$ cat src/rtl/fft_delay_commutator.sv
// Two-lane delay-commutator stage for the streaming FFT datapath.
// Reorders lane samples so pairs leave as time-aligned butterfly operands.
// Optional flush port enabled by defining FFT_COMMUTATOR_FLUSH_EN.
module fft_delay_commutator #(
  parameter int DATA_W = 32,
  parameter int DELAY  = 4,
  parameter int CNT_W  = $clog2(2*DELAY)
) (
  input  logic              clk,
  input  logic              rst_n,
`ifdef FFT_COMMUTATOR_FLUSH_EN
  input  logic              flush,
`endif
  input  logic              in_valid,
  input  logic [DATA_W-1:0] in0,
  input  logic [DATA_W-1:0] in1,
  output logic              out_valid,
  output logic [DATA_W-1:0] out0,
  output logic [DATA_W-1:0] out1,
  output logic              sel
);

  localparam int PRIME_W = $clog2(DELAY+1);
  localparam logic [PRIME_W-1:0] PRIME_MAX = PRIME_W'(DELAY);

  logic              flush_req;
  logic              accept;
  logic              phase;
  logic [CNT_W-1:0]  cnt;
  logic [PRIME_W-1:0] prime_cnt;
  logic [DATA_W-1:0] dly_a [DELAY];
  logic [DATA_W-1:0] dly_b [DELAY];
  logic [DATA_W-1:0] a_out;
  logic [DATA_W-1:0] b_out;
  logic [DATA_W-1:0] s0;
  logic [DATA_W-1:0] s1;

`ifdef FFT_COMMUTATOR_FLUSH_EN
  assign flush_req = flush;
`else
  assign flush_req = 1'b0;
`endif

  // A flush cycle swallows whatever sample is presented alongside it.
  assign accept = in_valid & ~flush_req;
  assign phase  = cnt[CNT_W-1];
  assign a_out  = dly_a[DELAY-1];
  assign b_out  = dly_b[DELAY-1];

  // Swap network: phase 0 passes in0 straight to s0, phase 1 exchanges it with the delayed in1.
  always_comb begin
    s0 = in0;
    s1 = b_out;
    if (phase) begin
      s0 = b_out;
      s1 = in0;
    end
  end

  // Delay lines shift only on accepted samples and are never cleared.
  always_ff @(posedge clk) begin
    if (rst_n && accept) begin
      for (int i = DELAY-1; i >= 1; i--) begin
        dly_a[i] <= dly_a[i-1];
        dly_b[i] <= dly_b[i-1];
      end
      dly_a[0] <= s0;
      dly_b[0] <= in1;
    end
  end

  // Sample counter and saturating prime count; flush restarts both without touching data.
  always_ff @(posedge clk) begin
    if (!rst_n || flush_req) begin
      cnt       <= '0;
      prime_cnt <= '0;
    end else if (accept) begin
      cnt <= cnt + 1'b1;
      if (prime_cnt != PRIME_MAX) begin
        prime_cnt <= prime_cnt + 1'b1;
      end
    end
  end

  // Output register: new pair on every accepted sample, valid only once primed.
  always_ff @(posedge clk) begin
    if (!rst_n) begin
      out_valid <= 1'b0;
      out0      <= '0;
      out1      <= '0;
      sel       <= 1'b0;
    end else if (flush_req) begin
      out_valid <= 1'b0;
    end else if (accept) begin
      out_valid <= (prime_cnt == PRIME_MAX);
      out0      <= a_out;
      out1      <= s1;
      sel       <= phase;
    end else begin
      out_valid <= 1'b0;
    end
  end

endmodule

$ cat config.mk
export PLATFORM = asap7
export DESIGN_NAME = fft_delay_commutator
export DESIGN_NICKNAME = d
export VERILOG_FILES = /design/src/rtl/fft_delay_commutator.sv
export SDC_FILE = /design/constraint.sdc
export NUM_CORES = 1
export LEC_CHECK = 0
export BUFFER_PORTS_ARGS = -buffer_cell BUFx2_ASAP7_75t_R
export CORE_ASPECT_RATIO = 0.6
export CORE_MARGIN = 1.5
export CORE_UTILIZATION = 50
export CORNER = WC
export DETAILED_ROUTE_END_ITERATION = 6
export PLACE_DENSITY = 0.75
export RECOVER_POWER = 100
export REMOVE_ABC_BUFFERS = 1
export SLEW_MARGIN = 20
export SYNTH_ARGS = -nofsm -noshare
export SYNTH_HDL_FRONTEND = slang
export SYNTH_SLANG_ARGS = --single-unit
$ cat constraint.sdc
# times in ps, capacitances in fF
create_clock -name clk -period 580 [get_ports clk]
set_input_delay 58 -clock clk [delete_from_list [all_inputs] [get_ports clk]]
set_output_delay 58 -clock clk [all_outputs]
set_load 10 [all_outputs]
==> results of run 1 <==
## cells by family after synthesis
kind of cell              after synthesis
DFF                                   328
xor gates and xnor gates                1
buffers and inverters                 252
AOI/OAI and AO/OA                     391
and+or+nand+nor                       366
## power by group
group	switching [mW]	internal, mW
clock	0.176	0.192
combinational	0.121	0.0958
sequential	0.0592	0.656
total	0.356	0.944
## how the worst max path moves through the flow
stage                         from      endpoint
final                     in_valid      out1[23]
after global routing      in_valid  dly_b[1][29]
after CTS                   cnt[2]      out1[26]
after detailed placement     rst_n  dly_a[0][13]
after global placement       rst_n  dly_a[3][18]
after floorplan             cnt[2]       out1[0]
## Yosys cell counts
master    count  area share [%]
DFFHQNx1    328              51
AOI21x1     224              14
AND3x1      194             9.0
BUFx2       124             4.8
OA211x2      98             6.0
NAND2x1      97             4.5
INVx1        73             1.7
AO21x1       68             3.1
BUFx3        47             2.2
NOR2x1       33             1.5
OR2x2        32             1.5
BUFx4f        4            0.25
BUFx6f        4            0.31
AND2x2        3            0.14
AND5x1        2            0.12
OR3x1         2           0.093
AND2x4        1           0.077
AND4x1        1           0.054
NAND2x2       1           0.077
OA21x2        1           0.054
XNOR2x2       1           0.085
## tightest hold or removal path: stages
cell	delay (ps)
BUFx8	43
AND3x1	46
AOI21x1	13
## stage by stage
stage	instance area, um2	util, %
floorplan	174.8	-
global placement	190.8	51.28
detailed placement	191.7	51.51
CTS	206.0	55.36
global route	205.3	55.17
finish	205.3	55.17
## routing by layer
layer | vias to the layer above | global-route usage (%) | part of all wire (%)
M1 | 4664 | - | -
M2 | 6057 | 17.59 | 43
M3 | 406 | 13.92 | 47
M4 | 125 | 1.812 | 6.3
M5 | 0 | 1.569 | 3.8
M6 | 0 | 0 | 0
M7 | - | 0 | 0
## layout by cell type, fill, tap and decap left out
master and n:
AND5x1 2, DFFHQNx1 327, INVx5 1, AO21x1 68
AOI21x1 224, DFFHQNx3 1, AND4x1 1, NAND2x1 98
AND3x1 194, INVx3 2, BUFx24 1, OA211x2 98
BUFx4f 4, AND2x2 4, BUFx6f 3, OR3x1 2
INVx2 1, BUFx16f 16, BUFx3 5, INVx1 72
BUFx10 2, CKINVDCx8 1, BUFx8 5, NOR2x1 33
BUFx12 1, BUFx2 245, BUFx5 4, OA21x2 1
XNOR2x2 1, OR2x2 32
## flip-flops by register name (all words and copies together), names as in the netlist
signal	count
out_valid	1
prime_cnt	3
sel	1
dly_b	128
cnt	3
out1	32
out0	32
dly_a	128
## area by class of cell
| type | count | area share (%) |
|---|---|---|
| multi-input cells | 758 | 36.96 |
| inverters | 73 | 1.563 |
| well taps | 110 | 1.563 |
| flip-flops and latches | 328 | 46.61 |
| clock inverters | 4 | 0.2770 |
| repair buffers | 259 | 9.731 |
| clock buffers | 27 | 3.303 |
==> run metrics, run 1 <==
routed wl M4=around 190 um; gpl congestion=approximately 0.53; Yosys reg bits=328; Worst path depth=3; Ports=roughly 130; Starting DRT DRC Count=approximately 320; CP required=673 ps; Avg Inst Size Synth=0.1413 um2; antenna cells=0; RSZ-0062 raised after global routing=no; chip width=~28 um; Critical-path top delay cell=BUFx2; number of global-route vias before repair=~10000; critical path arrival=536 ps; WHS Endpoint=dly_b[2][9]; Post-Route Skew=between 10 and 15 ps; largest family of logic cells by synthesized area=compound AO/OA/AOI/OAI gates; Post-Layout Cell Count=approximately 1600; CTS tree=built; failing checks=slew limit; H-tree Lvls=1; Final setup viols=0; Pwr per Cell Area=between 6000 and 7000 nW/um2; # fillers=1787; Register Area=roughly 96 um2; reg2reg start=cnt[2]; crit path max fanout=just under 100; vias=11250; Initial Util=between 50% and 60%; fin crit share=about three quarters; Post-DRT Antenna Nets=0; hold-critical path depth=3; multi-input logic area=75.86 um2; first-pass GRT wire length=around 5.0 mm; status=complete, but fails checks; DRC=0; Longest Clk Path Bufs=3; XOR/XNOR share of the synthesized area=0.08485%; worst hold slack=16.43 ps; Slew Viols, Final=between 150 and 200; CTS-repair resized insts=0; Simple-Gate Fraction of Synth Area=between 10% and 20%; worst path cell trace=BUFx8 > BUFx2 > OA211x2; post-CTS repair timing setup buffer count=0; CTS clk-pin slew, worst paths=approximately 23 ps; critical path type=input port to flop; Sinks on Clock Net=328; adder-cell share of the synthesized area=0%; Die H=18.06 um; Compound-Gate Fraction of Synth Area=~23%; maxcap violations=0; pre-CTS WS=174.8 ps; hold_sp=in_valid; post-detailed-route wirelength per cell=between 1.5 and 2 um; Critical Path End Type=flop; FF-to-FF End=out1[18]; Tot Pwr=1.303 mW; M3 routed WL=approximately 1.4 mm; area of the mapped netlist=about 190 um2; Pre-Repair DR Iteration Count=3; Syn Inst Count=1338; CP bufs+invs=2; post-route setup slack=~140 ps; M2 Wirelength=approximately 1.3 mm; clock latency on the worst-skew pair=125 ps; VDD IR max=between 0.002 and 0.0025 V; DIE AREA=slightly above 500 um2; fin nets=between 1500 and 2000; total CTS buffers=18; Seq/Total Area, Yosys=between 50% and 60%; Leakage=roughly 2300 nW; DRT Wirelength=~3 mm; critical path startpoint category=input port; setup TNS=0 ps; detailed placer's ending HPWL=about 1.9 mm; I/O Buffers=between 100 and 150; reg-to-reg slack, setup=between 200 and 250 ps; slowest stage delay, CP=243 ps; synth warn=1; GRT Overall Usage=7.158%; Worst Hold Class=input port to flop; CP top delay family=buffers and inverters; Worst Reg2Reg Path Length in Cells=4; hold bufs inserted after CTS=96; Rel. slew slack=-79.60%; Post-Place Cells=between 1000 and 1500; Area Overhead vs Synth=8.601%; Root Buffer=BUFx8; vias per cell=around 7.2; post-route minimum period=442.2 ps; largest net degree at the start of global routing=99; Worst-Margin Slew=approximately 570 ps; Overflow after GRT=0; Final Hold Violating Endpoints=0; Placeable Area=between 300 and 400 um2; f_max=around 2300 MHz; fraction of layout cells with a size suffix above 1=between 20 and 30%; std cell rows=55; Netlist cell types=21
Note: power is estimated with default switching activity, not from simulation.
==> run 2: changes to the inputs <==
- PLACE_DENSITY: 0.75 -> 0.77
- clock period: 580 -> 360 ps (I/O delays scaled with it)
==> run metrics, run 2 (synthesis gave the netlist of run 1 again) <==
RSZ-0062 raised after global routing=no; DRT Wirelength=about 3.2 mm; reg2reg start=cnt[2]; CTS clk-pin slew, worst paths=about 25 ps; GRT Overall Usage=roughly 7.6%; worst path cell trace=BUFx3 > BUFx6f > OR2x2 > AO21x1 > OA211x2; reg-to-reg slack, setup=~14 ps; std cell rows=55; WHS Endpoint=dly_a[1][27]; Sinks on Clock Net=between 300 and 400; Post-Place Cells=between 1000 and 1500; first-pass GRT wire length=5.278 mm; Post-Layout Cell Count=~1600; post-detailed-route wirelength per cell=about 2 um; commonest non-fill, non-tap cell in the layout=DFFHQNx1; Die H=18.06 um; clock latency on the worst-skew pair=around 120 ps; chip width=approximately 28 um; fin nets=between 1500 and 2000; DIE AREA=~510 um2; Pre-Repair DR Iteration Count=4; detailed placer's ending HPWL=a little over 2 mm; Root Buffer=BUFx8; Leakage=2419 nW; VDD IR max=between 0.003 and 0.004 V; vias per cell=between 7 and 8; Starting DRT DRC Count=294; Area Overhead vs Synth=11.46%; Critical-path top delay cell=DFFHQNx3; status=completed; Overflow after GRT=0; vias=~12000; critical path type=flop to flop; Pwr per Cell Area=10020 nW/um2; slowest stage delay, CP=~110 ps; antenna cells=0; H-tree Lvls=1; hold_sp=rst_n; Worst Reg2Reg Path Length in Cells=5; FF-to-FF End=out1[6]; Initial Util=around 51%; CP top delay family=flip-flops; Longest Clk Path Bufs=3; post-route minimum period=around 350 ps; Worst Hold Class=input port to flop; post-layout util=56.62%; CP required=~470 ps; fin crit share=a little over nine tenths; Critical Path End Type=flop; total CTS buffers=18; largest net degree at the start of global routing=65; DRC=0; Final setup viols=0; Tot Pwr=2.111 mW; hold-critical path depth=4; Rel. slew slack=between 3 and 4%; Post-DRT Antenna Nets=0; I/O Buffers=between 100 and 150; setup TNS=0 ps; critical path startpoint category=flop; maxcap violations=0; critical path arrival=456 ps; gpl congestion=roughly 0.52; crit path max fanout=26; Placeable Area=about 370 um2; CTS tree=built; Slew Viols, Final=0; CP bufs+invs=2; f_max=2888 MHz; fraction of layout cells with a size suffix above 1=33.14%; commonest cells after routing, fill and taps aside=DFFHQNx1 (327), BUFx2 (324), AOI21x1 (224), AND3x1 (194); Ports=between 100 and 150; Post-Route Skew=10.71 ps; Worst-Margin Slew=310.0 ps; Final Hold Violating Endpoints=0; largest registers=dly_a (128), dly_b (128); number of global-route vias before repair=about 11000
run 2: cell types whose count changed in the layout (fill, tap and decap cells not counted), moves of 2 or more:
cell,before,now
BUFx2,245,324
BUFx6f,3,7
BUFx3,5,8
BUFx10,2,0
BUFx4f,4,2
BUFx5,4,2
run 2: cell type report:
type | instances | area, um2
clock buffers | 25 | 6.546
clock inverters | 4 | 0.5978
fillers | 1759 | 161.4
inverters | 73 | 3.208
multi-input cells | 758 | 75.92
flip-flops and latches | 328 | 95.67
well taps | 110 | 3.208
repair buffers | 339 | 25.53
run 2: metrics by stage:
step	area (um2)	setup slack, ps	hold slack (ps)
after global placement	192.7	10.57	74.15
after global routing	210.7	7.755	0.3063
after detailed placement	192.7	7.911	74.47
after floorplan	174.8	-609.5	38.86
after CTS	211.4	16.93	0.1435
final	210.7	13.76	2.234
run 2: worst max-delay path by stage:
stage,end,start,depth (start not counted)
detailed placement,out1[19],cnt[2],4
CTS,out1[26],cnt[2],5
floorplan,out1[0],cnt[2],3
finish,out1[6],cnt[2],5
global placement,out1[17],cnt[2],4
global route,out1[26],cnt[2],5
run 2: power breakdown:
group | internal (mW) | switching, mW | leakage [nW]
sequential | 1.06 | 0.0971 | 1040
combinational | 0.165 | 0.201 | 1230
clock | 0.303 | 0.285 | 147
run 2: layer usage:
layer  up-vias  routed length [um]  track usage [%]
M4         116                 219            1.909
M7           -                   0                0
M3         473                1526            14.87
M2        6477                1357            18.64
M6           0                   0                0
M5           0                 111            1.528
M1        4822                   -                -
run 2: tightest hold or removal path: cells and delay by family:
| kind | cells | cell delay, ps |
|---|---|---|
| AO/OA/AOI/OAI | 1 | 13 |
| buffers and inverters | 2 | 56 |
| AND/OR/NAND/NOR | 1 | 39 |
run 2: timing repair:
item	4_1_cts	5_1_grt
gates resized for setup	0	0
hold endpoints to repair	79	2
endpoints found under the setup margin	5	0
hold buffers	155	2
setup buffers	3	0
